===== config.mk =====
export PLATFORM = ihp-sg13g2
export DESIGN_NAME = fft_result_reader
export DESIGN_NICKNAME = d
export VERILOG_FILES = /design/src/rtl/fft_result_reader.sv
export SDC_FILE = /design/constraint.sdc
export NUM_CORES = 1
export LEC_CHECK = 0
export BUFFER_PORTS_ARGS = -buffer_cell sg13g2_buf_4
export CAP_MARGIN = 20
export CORE_UTILIZATION = 55
export DETAILED_ROUTE_END_ITERATION = 10
export HOLD_SLACK_MARGIN = 0.15
export PLACE_DENSITY = 0.81
export SYNTH_ARGS = -nofsm -noshare
export SYNTH_HDL_FRONTEND = slang
export SYNTH_SLANG_ARGS = --single-unit

===== constraint.sdc =====
create_clock -name clk_i -period 3.4 [get_ports clk_i]
set_input_delay 0.68 -clock clk_i [delete_from_list [all_inputs] [get_ports clk_i]]
set_output_delay 0.68 -clock clk_i [all_outputs]
set_load 0.01 [all_outputs]

===== src/rtl/fft_result_reader.sv =====
// Streams the 1024 FFT bins out of the fft0/fft1 BSRAM banks once fft1024 has finished.
// Reads are credit-limited against the output FIFO, so every captured word always has a slot.
module fft_result_reader #(
    parameter int BIT_REVERSE = 0,
    parameter int FIFO_DEPTH  = 4,
    parameter int RD_LAT      = 2
) (
    input  logic        clk_i,
    input  logic        rst_i,
    input  logic        start_i,
    output logic        busy_o,
    output logic        done_o,
    output logic        sel_o,
    input  logic [31:0] dout0_i,
    output logic        oce0_o,
    output logic        ce0_o,
    output logic        wre0_o,
    output logic [10:0] ad0_o,
    output logic [31:0] din0_o,
    input  logic [31:0] dout1_i,
    output logic        oce1_o,
    output logic        ce1_o,
    output logic        wre1_o,
    output logic [10:0] ad1_o,
    output logic [31:0] din1_o,
    output logic        m_valid_o,
    input  logic        m_ready_i,
    output logic [15:0] m_re_o,
    output logic [15:0] m_im_o,
    output logic [9:0]  m_idx_o,
    output logic        m_last_o
);
    localparam int AW   = $clog2(FIFO_DEPTH);
    localparam int CNTW = AW + 1;
    localparam int CW   = 8;
    localparam int EW   = 43;

    typedef enum logic [1:0] {S_IDLE, S_READ, S_DRAIN, S_DONE} state_t;

    function automatic logic [9:0] rev10(input logic [9:0] x);
        logic [9:0] r;
        for (int i = 0; i < 10; i++) r[i] = x[9 - i];
        return r;
    endfunction

    state_t                   state_q, state_d;
    logic [10:0]              cnt_q, cnt_d;
    logic                     ce0_q, ce0_d, ce1_q, ce1_d;
    logic [10:0]              ad_q, ad_d;
    logic [RD_LAT-1:0]        vld_pipe_q;
    logic [RD_LAT-1:0][10:0]  tag_pipe_q;   // {last, bin}
    logic [EW-1:0]            fifo_q [FIFO_DEPTH];
    logic [AW-1:0]            wr_ptr_q, rd_ptr_q;
    logic [CNTW-1:0]          fifo_cnt_q;

    logic [9:0]               bin;
    logic [CW-1:0]            in_flight;
    logic [CW-1:0]            credit_used;
    logic                     issue;
    logic                     push;
    logic                     pop;
    logic [10:0]              cap_tag;
    logic [EW-1:0]            rd_entry;

    always_comb begin
        bin       = (BIT_REVERSE != 0) ? rev10(cnt_q[9:0]) : cnt_q[9:0];
        in_flight = '0;
        for (int i = 0; i < RD_LAT; i++) in_flight = in_flight + CW'(vld_pipe_q[i]);
        // Reads still in the BSRAM pipe already own a FIFO slot.
        credit_used = in_flight + CW'(fifo_cnt_q);
        issue       = (state_q == S_READ) && !cnt_q[10] && (credit_used < CW'(FIFO_DEPTH));
    end

    assign push    = vld_pipe_q[RD_LAT-1];
    assign cap_tag = tag_pipe_q[RD_LAT-1];
    assign pop     = m_valid_o && m_ready_i;

    always_comb begin
        state_d = state_q;
        cnt_d   = cnt_q;
        ce0_d   = 1'b0;
        ce1_d   = 1'b0;
        ad_d    = ad_q;
        busy_o  = 1'b0;
        done_o  = 1'b0;
        sel_o   = 1'b1;
        case (state_q)
            S_IDLE: begin
                if (start_i) begin
                    state_d = S_READ;
                    cnt_d   = '0;
                end
            end
            S_READ: begin
                busy_o = 1'b1;
                sel_o  = 1'b0;
                if (issue) begin
                    cnt_d = cnt_q + 11'd1;
                    ce0_d = !bin[9];
                    ce1_d = bin[9];
                    ad_d  = {2'b00, bin[8:0]};
                    if (cnt_q == 11'd1023) state_d = S_DRAIN;
                end
            end
            S_DRAIN: begin
                busy_o = 1'b1;
                sel_o  = 1'b0;
                if (fifo_cnt_q == '0 && vld_pipe_q == '0) state_d = S_DONE;
            end
            S_DONE: begin
                done_o  = 1'b1;
                state_d = S_IDLE;
            end
            default: state_d = S_IDLE;
        endcase
    end

    always_ff @(posedge clk_i) begin
        if (rst_i) begin
            state_q    <= S_IDLE;
            cnt_q      <= '0;
            ce0_q      <= 1'b0;
            ce1_q      <= 1'b0;
            ad_q       <= '0;
            vld_pipe_q <= '0;
            tag_pipe_q <= '0;
            wr_ptr_q   <= '0;
            rd_ptr_q   <= '0;
            fifo_cnt_q <= '0;
        end else begin
            state_q       <= state_d;
            cnt_q         <= cnt_d;
            ce0_q         <= ce0_d;
            ce1_q         <= ce1_d;
            ad_q          <= ad_d;
            vld_pipe_q[0] <= issue;
            tag_pipe_q[0] <= {cnt_q == 11'd1023, bin};
            for (int i = 1; i < RD_LAT; i++) begin
                vld_pipe_q[i] <= vld_pipe_q[i-1];
                tag_pipe_q[i] <= tag_pipe_q[i-1];
            end
            if (push) wr_ptr_q <= wr_ptr_q + AW'(1);
            if (pop)  rd_ptr_q <= rd_ptr_q + AW'(1);
            fifo_cnt_q <= fifo_cnt_q + CNTW'(push) - CNTW'(pop);
        end
    end

    // Entry layout: {last, idx[9:0], re[15:0], im[15:0]}; storage needs no reset.
    always_ff @(posedge clk_i) begin
        if (push) fifo_q[wr_ptr_q] <= {cap_tag, cap_tag[9] ? dout1_i : dout0_i};
    end

    assign rd_entry  = fifo_q[rd_ptr_q];
    assign m_valid_o = (fifo_cnt_q != '0);
    assign m_last_o  = m_valid_o & rd_entry[42];
    assign m_idx_o   = m_valid_o ? rd_entry[41:32] : 10'd0;
    assign m_re_o    = m_valid_o ? rd_entry[31:16] : 16'd0;
    assign m_im_o    = m_valid_o ? rd_entry[15:0]  : 16'd0;

    assign ce0_o  = ce0_q;
    assign ce1_o  = ce1_q;
    assign ad0_o  = ad_q;
    assign ad1_o  = ad_q;
    assign oce0_o = 1'b1;
    assign oce1_o = 1'b1;
    assign wre0_o = 1'b0;
    assign wre1_o = 1'b0;
    assign din0_o = '0;
    assign din1_o = '0;

endmodule

After elaboration in Yosys (flattened, before gate mapping). Memory sizes are Yosys's and may differ from the RTL's. A register that Yosys moved wholly into a read port is not among the register bits. Cells that the tools add are included.

Add/sub/neg operators: 7. Magnitude comparators: 1. Equality and inequality tests: 8. Multiplexer cells: 19. Bitwise gates (word level): 3. Reductions and logical operators: 16.

Operators by type and width (number): two-way mux 16 bit (2); two-way mux 32 bit (1); two-way mux 11 bit (2); one-hot mux 11 bit (2 select lines) (1); two-way mux 2 bit (6); adder 11 x 1 -> 11 bit (second input constant) (1); == test 11 x 10 -> 1 bit (second input constant) (1); two-way mux 10 bit (1); one-hot mux 2 bit (4 select lines) (1); != test 2 bit (second input constant) (3); two-way mux 1 bit (5); adder 2 x 1 -> 2 bit (second input constant) (2); adder 2 x 3 -> 4 bit (1); == test 2 bit (second input constant) (2); logical AND 1 bit (4); logical NOT 2 bit (2); < comparator 4 x 3 -> 1 bit (second input constant) (1); AND reduction 4 bit (1); adder 3 x 1 -> 3 bit (1); logical NOT 3 bit (1); AND reduction 3 bit (1); nonzero test 3 bit (1); OR reduction 3 bit (1); subtractor 3 x 1 -> 3 bit (1); 9 further kinds (11).

Bits in registers: 55. Bits in writable memories: 172. Bits of input ports: 68. Logic and storage cells: 66. Memories kept: 1.

Memory list: fifo_q (words 4, bits a word 43, rd ports 1, clocked after Yosys merged registers in 1, write ports 1, line 52) `logic [EW-1:0] fifo_q [FIFO_DEPTH];`.

Logic depth before layout (Yosys ltp). Gate-level depths: netlist of the first run.

Word-level depth: 6. Depth in mapped cells: 9. Mapped depth without buffers: 6.

Least setup slack after synthesis of the first run. OpenSTA, ideal clock, no wires.

Path kind: register to output. Start: register with a tool-made name. End: output m_idx_o[0]. Arrival time: 872 ps. Data required time: 2720 ps. Slack: 1848 ps. Cell stages (with the launch flop): 5. Buffers on the path: 2. Cells stage by stage: dfrbpq_1 > buf_2 > buf_2 > mux4_1 > and2_1.

RTL lines: end: declaration (line 30) `output logic [9:0] m_idx_o,`.

==> impl_results.md, run 1 <==
- Area post-placement: 23,100 um2
- First-pass GRT wire length: 55,800 um
- # Max-Cap Violations: 0
- RSZ-0062 raised after global routing: no
- Number of CTS-inserted buffers: 38
- Wire per inst: 24.9 um
- Maximum clock rate: 0.408 GHz
- Nets: 1,488
- P_leak: 829 nW
- Vias in the first global route: 8,323
- Well Taps: 0
- RR Startpoint: fifo_cnt_q[0]
- Overflow after GRT: 0
- Port Buffers: 134
- Most common cell after layout, fill and taps aside: tiehi
- Post-route minimum period: 2450 ps
- Clk network pwr share: 35.4%
- Max Buffers Root-to-Sink: 3
- Synthesized area: 19,900 um2
- Post-DP HPWL: 27,900 um
- Metal4 Wirelength: 432 um
- Largest net degree at the start of global routing: 9
- Post-synth cell types: 39
- Final ANT Viol Nets: 0
- Num rows: 49
- Metal2 Wirelength: 20,400 um
- Clock Latency Late Sink: 290 ps
- DRC violations left: 0
- Crit. End Element: output pin
- Net Sw Frac: 16.2%
- FILL cells: 1,570
- 1st-iter DRT viols: 326
- Seq pwr share: 57.9%
- Die width: 225 um
- Cells after synthesis: 1,020
- Worst-margin pin slew: 623 ps
- Hold Vio Cnt, Final: 0
- FF-to-FF setup slack: 1540 ps
- Vias: 7,617
- Final setup fails: 0
- H-tree Lvls: 3
- Vert. Die Dim: 225 um
- Final worst-path cycle share: 72.1%
- Final setup skew: 6.79 ps
- Commonest cells after routing, fill and taps aside: tiehi, dfrbpq_1, buf_4, nand2_1, o21ai_1
- Die area: 50,700 um2
- Synthesized flop and latch total: 229
- Root Buffer: buf_8
- FF-to-FF End: cnt_q[0]
- Final instance area: 24,800 um2
- Core footprint: 35,100 um2
- GP Congestion: 0.564
- Worst setup path endpoint: m_re_o[0]
- WHS: 249 ps
- GRT Util Overall: 9.21%
- Synth Warn #: 1
- VDD IR-drop max: 0.00296 V
- Starting Density: 56.6%
- Critical-path maximum fanout: 8
- Rel. slew slack: 75.1%
- Pwr/cell area: 269 nW/um2
- Clock sinks: 229
- PostCTS Resize Cnt: 0
- Gate power share: 6.7%
- I/O pin cnt: 207
- Worst Path Arrival: 1770 ps
- Total setup buffers inserted after CTS: 0
- Setup tns final: 0 ps
- Reg2Reg Depth: 7
- Hold Path Stages: 1
- Register area share after synthesis: 56.4%
- Status: completed
- Layout area overhead: 24.7%
- Initial antenna violation count: 0
- DR pass1 iterations: 4
- Int Pwr: 5.59 mW
- Net Sw Power: 1.08 mW
- Layout Utilization: 70.6%
- Number of max-fanout violations in the final report: 0
- Tot Pwr: 6.67 mW
- CTS tree: built
- Pins over their slew limit: 0
- Clock-pin slew on the worst setup and hold paths: 20 ps
- Worst min path class: reg -> reg
- Required time worst endpoint: 2720 ps
- Share of layout cells above drive strength 1: 13.1%
- Drt total wl: 35,400 um
- # hold bufs at CTS: 0
- DR WL Metal3: 14,600 um
- Reg area: 11,200 um2
- Kind of critical path: reg -> out
- Average vias per placed instance: 5.36
- Critical path startpoint category: flop
- Antenna cell count: 0
- Footprint of the multi-input gates: 7060 um2
- Syn avg cell area: 19.5 um2
critical path, cell delays in order (launching register included):
cell and delay (ps):
dfrbpq_1 270, buf_1 330, buf_1 390, mux4_1 320, and2_1 100, buf_4 90
synthesized netlist by cell type (all sizes together):
master | count | share of area, %
mux2 | 46 | 4.2
nand2 | 128 | 4.7
mux4 | 43 | 8.2
nor2 | 55 | 2.0
nand2b | 4 | 0.18
nand3b | 5 | 0.32
a21oi | 88 | 4.1
and4 | 3 | 0.23
nor4 | 3 | 0.16
tielo | 1 | 0.037
and2 | 53 | 2.4
o21ai | 109 | 5.0
a21o | 2 | 0.13
nor2b | 54 | 2.5
a22oi | 2 | 0.11
tiehi | 1 | 0.037
a221oi | 1 | 0.073
inv | 8 | 0.23
nand3 | 8 | 0.37
or2 | 3 | 0.15
nor3 | 6 | 0.31
dfrbpq | 229 | 56
xor2 | 1 | 0.073
xnor2 | 3 | 0.22
buf | 162 | 7.7
nand4 | 2 | 0.11
routing by layer:
| layer | GRT usage (%) | share of wire [%] | vias to the layer above |
|---|---|---|---|
| Metal5 | 0 | 0 | - |
| Metal4 | 0.138 | 1.2 | 0 |
| Metal3 | 13.9 | 41 | 88 |
| Metal2 | 23.9 | 58 | 3414 |
| Metal1 | - | - | 4115 |
final cells by class:
| type | count | share of cell area [%] |
|---|---|---|
| Sequential cell | 229 | 45.3 |
| Multi-Input combinational cell | 619 | 28.5 |
| Clock buffer | 42 | 6.81 |
| Timing Repair Buffer | 223 | 10.5 |
| Tie cell | 301 | 8.81 |
| Inverter | 8 | 0.183 |
power by group through the flow:
stage / clock, mW / combinational, mW / sequential [mW]
final: 2.36 / 0.444 / 3.86
after global routing: 2.47 / 0.494 / 3.88
after CTS: 2.38 / 0.433 / 3.86
after detailed placement: 0 / 0.429 / 3.89
after global placement: 0 / 0.412 / 3.88
after floorplan: 0 / 0.331 / 3.85
flip-flops by register name, summed over array words and instances (netlist names), named ones only:
register / flops
wr_ptr_q: 2
ce1_o: 1
cap_tag: 11
tag_pipe_q: 11
fifo_cnt_q: 3
ad0_o: 9
vld_pipe_q: 2
fifo_q: 172
ce0_o: 1
cnt_q: 11
state_q: 2
rd_ptr_q: 2
per-stage QoR:
| stage | cells | worst slack (ps) |
|---|---|---|
| 5_1_grt | 1422 | 862 |
| 6_report | 1422 | 947 |
| 3_5_place_dp | 1380 | 1250 |
| 3_3_place_gp | 1380 | 1280 |
| 2_1_floorplan | 1319 | 1850 |
| 4_1_cts | 1422 | 930 |
kinds of logic (layout without fill, tap and decap cells):
logic type	count (synthesis)	count (layout)	share of synthesized area, %
mux	89	89	12.4
compound gates	202	202	9.35
flops	229	229	56.4
buf+inv	170	273	7.97
xor+xnor	4	4	0.292
other cells	2	301	0.0730
simple gates	324	324	13.4
how the worst min path moves through the flow:
| stage | end | startpoint | slack, ps |
|---|---|---|---|
| 2_1_floorplan | cap_tag[0] | tag_pipe_q[0] | 250 |
| 3_3_place_gp | cap_tag[6] | tag_pipe_q[6] | 250 |
| 3_5_place_dp | cap_tag[3] | tag_pipe_q[3] | 250 |
| 4_1_cts | cap_tag[5] | tag_pipe_q[5] | 250 |
| 5_1_grt | cap_tag[0] | tag_pipe_q[0] | 250 |
| 6_report | cap_tag[0] | tag_pipe_q[0] | 250 |
(Power assumes the default switching activity.)
==> run 2, diff against run 1 <==
--- a/config.mk
+++ b/config.mk
@@ -7,10 +7,10 @@
 export LEC_CHECK = 0
 export BUFFER_PORTS_ARGS = -buffer_cell sg13g2_buf_4
 export CAP_MARGIN = 20
-export CORE_UTILIZATION = 55
+export CORE_UTILIZATION = 51
 export DETAILED_ROUTE_END_ITERATION = 10
 export HOLD_SLACK_MARGIN = 0.15
-export PLACE_DENSITY = 0.81
+export PLACE_DENSITY = 0.78
 export SYNTH_ARGS = -nofsm -noshare
 export SYNTH_HDL_FRONTEND = slang
 export SYNTH_SLANG_ARGS = --single-unit
==> constraint.sdc (replaced) <==
create_clock -name clk_i -period 2.05 [get_ports clk_i]
set_input_delay 0.41 -clock clk_i [delete_from_list [all_inputs] [get_ports clk_i]]
set_output_delay 0.41 -clock clk_i [all_outputs]
set_load 0.01 [all_outputs]
==> run 2 against run 1 <==
  * Clock-buffer cell count did not move
  * Critical path depth rose by 1
  * First-iteration DRC count fell by 1.8%
  * Final area rose by 0.59%
  * Combinational power rose by 64%
  * Setup slack got worse by 750 ps
  * Sequential power rose by 66%
  * Largest power group unchanged
  * Clock power rose by 66%
  * Global-route usage fell by 0.66 points
==> impl_results.md, run 2 (synthesis results as in run 1) <==
- Status: completed (unchanged)
- Reg2Reg Depth: 8 (was 7)
- Max reg flops: 172 (unchanged)
- Clock-pin slew on the worst setup and hold paths: 30 ps (was 20 ps)
- RSZ-0062 raised after global routing: no (unchanged)
- Drt total wl: 35,300 um (was 35,400 um)
- Vert. Die Dim: 232 um (was 225 um)
- Die width: 232 um (was 225 um)
- Starting Density: 52.4% (was 56.6%)
- Pwr/cell area: 442 nW/um2 (was 269 nW/um2)
- I/O pin cnt: 207 (unchanged)
- P_leak: 1000 nW (was 829 nW)
- Wire per inst: 24.6 um (was 24.9 um)
- Vias: 7,620 (was 7,617)
- Int Pwr: 9.27 mW (was 5.59 mW)
- Commonest cells after routing, fill and taps aside: tiehi, dfrbpq_1, buf_4, nand2_1, o21ai_1 (unchanged)
- Clock sinks: 229 (unchanged)
- # hold bufs at CTS: 0 (unchanged)
- Maximum clock rate: 0.538 GHz
- Critical path startpoint category: flop (unchanged)
- Core footprint: 37,900 um2 (was 35,100 um2)
- Net Sw Power: 1.76 mW (was 1.08 mW)
- Worst Path Arrival: 1450 ps (was 1770 ps)
- Number of max-fanout violations in the final report: 0 (unchanged)
- Overflow after GRT: 0 (unchanged)
- Final worst-path cycle share: 90.6%
- Metal4 Wirelength: 538 um (was 432 um)
- Reg with most FFs: fifo_q (unchanged)
- Die area: 54,000 um2 (was 50,700 um2)
- RR Startpoint: vld_pipe_q[1] (was fifo_cnt_q[0])
- Well Taps: 0 (unchanged)
- DR WL Metal3: 14,400 um (was 14,600 um)
- DRC violations left: 0 (unchanged)
- Worst setup path endpoint: m_re_o[7] (was m_re_o[0])
- Port Buffers: 134 (unchanged)
- Post-route minimum period: 1860 ps
- Total setup buffers inserted after CTS: 0 (unchanged)
- Share of layout cells above drive strength 1: 13.9% (was 13.1%)
- Largest net degree at the start of global routing: 9 (unchanged)
- Num rows: 51 (was 49)
- FF-to-FF setup slack: 440 ps (was 1540 ps)
- WHS: 255 ps (was 249 ps)
- Post-DP HPWL: 27,900 um (about the same)
- Most common cell after layout, fill and taps aside: tiehi (unchanged)
- Max Buffers Root-to-Sink: 3 (unchanged)
- Worst-margin pin slew: 471 ps (was 623 ps)
- Worst hold start: tag_pipe_q[10] (was tag_pipe_q[0])
- Final setup skew: 8.95 ps (was 6.79 ps)
- Average vias per placed instance: 5.31 (was 5.36)
- Initial antenna violation count: 0 (unchanged)
- Metal2 Wirelength: 20,400 um (about the same)
- Worst min path class: reg -> reg (unchanged)
- Gate power share: 6.6% (was 6.7%)
- Hold Vio Cnt, Final: 0 (unchanged)
- Setup tns final: 0 ps (unchanged)
- Final ANT Viol Nets: 0 (unchanged)
- VDD IR-drop max: 0.0178 V (was 0.00296 V)
- 1st-iter DRT viols: 320 (was 326)
- Net Sw Frac: 16.0% (was 16.2%)
- Pins over their slew limit: 0 (unchanged)
- Critical-path maximum fanout: 8 (unchanged)
- DR pass1 iterations: 4 (unchanged)
- CTS tree: built (unchanged)
- Final setup fails: 0 (unchanged)
- Rel. slew slack: 81.2% (was 75.1%)
- FF-to-FF End: fifo_q[0][7] (was cnt_q[0])
- GRT Util Overall: 8.55% (was 9.21%)
- First-pass GRT wire length: 55,000 um (was 55,800 um)
- H-tree Lvls: 3 (unchanged)
- Clk network pwr share: 35.4% (about the same)
- GP Congestion: 0.501 (was 0.564)
- Antenna cell count: 0 (unchanged)
- Seq pwr share: 57.9% (about the same)
- Number of CTS-inserted buffers: 38 (unchanged)
- # Max-Cap Violations: 0 (unchanged)
- Kind of critical path: reg -> out (unchanged)
- Required time worst endpoint: 1640 ps (was 2720 ps)
- FILL cells: 1,753 (was 1,570)
- PostCTS Resize Cnt: 0 (unchanged)
- Clock Latency Late Sink: 290 ps (about the same)
- Nets: 1,502 (was 1,488)
- Vias in the first global route: 8,057 (was 8,323)
- Layout area overhead: 25.4% (was 24.7%)
- Crit. End Element: output pin (unchanged)
- Crit path from: fifo_cnt_q[1]
- Root Buffer: buf_8 (unchanged)
run 2: cell types whose count changed in the layout (fill, tap and decap cells not counted), sizes merged:
cell,change
buf,+14
run 2: worst min-delay path by stage:
stage	slack [ps]	cells past startpoint	endpoint
2_1_floorplan	250	1	cap_tag[0]
3_3_place_gp	250	1	cap_tag[9]
3_5_place_dp	250	1	cap_tag[9]
4_1_cts	250	1	cap_tag[10]
5_1_grt	260	1	cap_tag[10]
6_report	250	1	cap_tag[10]
run 2: final cells by class:
cell class	count	area, um2	share of cell area (%)
flip-flops and latches	229	11200	45.0
multi-input cells	619	7060	28.3
repair buffers	237	2740	11.0
tie cells	301	2180	8.76
clock buffers	42	1690	6.77
inverters	8	45.4	0.182
run 2: per-layer routing:
metal	global-route usage, %	share of wire [%]	vias to the layer above
Metal1	-	-	4139
Metal4	0.0483	1.5	0
Metal2	22.5	58	3397
Metal3	12.7	41	84
Metal5	0	0	-
run 2: per-stage QoR:
stage | instance area, um2 | std cells | total power, mW | setup slack (ps) | utilization [%]
floorplan | 22100 | 1319 | 6.94 | 768 | -
global placement | 23200 | 1394 | 7.12 | 451 | 61.3
detailed placement | 23200 | 1394 | 7.15 | 442 | 61.3
CTS | 24900 | 1436 | 11.1 | 137 | 65.7
global route | 24900 | 1436 | 11.3 | 5.14 | 65.7
finish | 24900 | 1436 | 11.0 | 192 | 65.7
run 2: power groups by stage:
| stage | sequential (mW) | clock [mW] | combinational, mW |
|---|---|---|---|
| 2_1_floorplan | 6.39 | 0 | 0.549 |
| 3_3_place_gp | 6.43 | 0 | 0.690 |
| 3_5_place_dp | 6.44 | 0 | 0.713 |
| 4_1_cts | 6.40 | 3.95 | 0.717 |
| 5_1_grt | 6.42 | 4.12 | 0.815 |
| 6_report | 6.39 | 3.91 | 0.730 |
run 2: critical path, cell delays in order (launching register included):
cell and delay (ps):
dfrbpq_1 240, nor3_1 270, inv_2 120, buf_1 190, buf_1 170, and2_1 100
buf_4 80
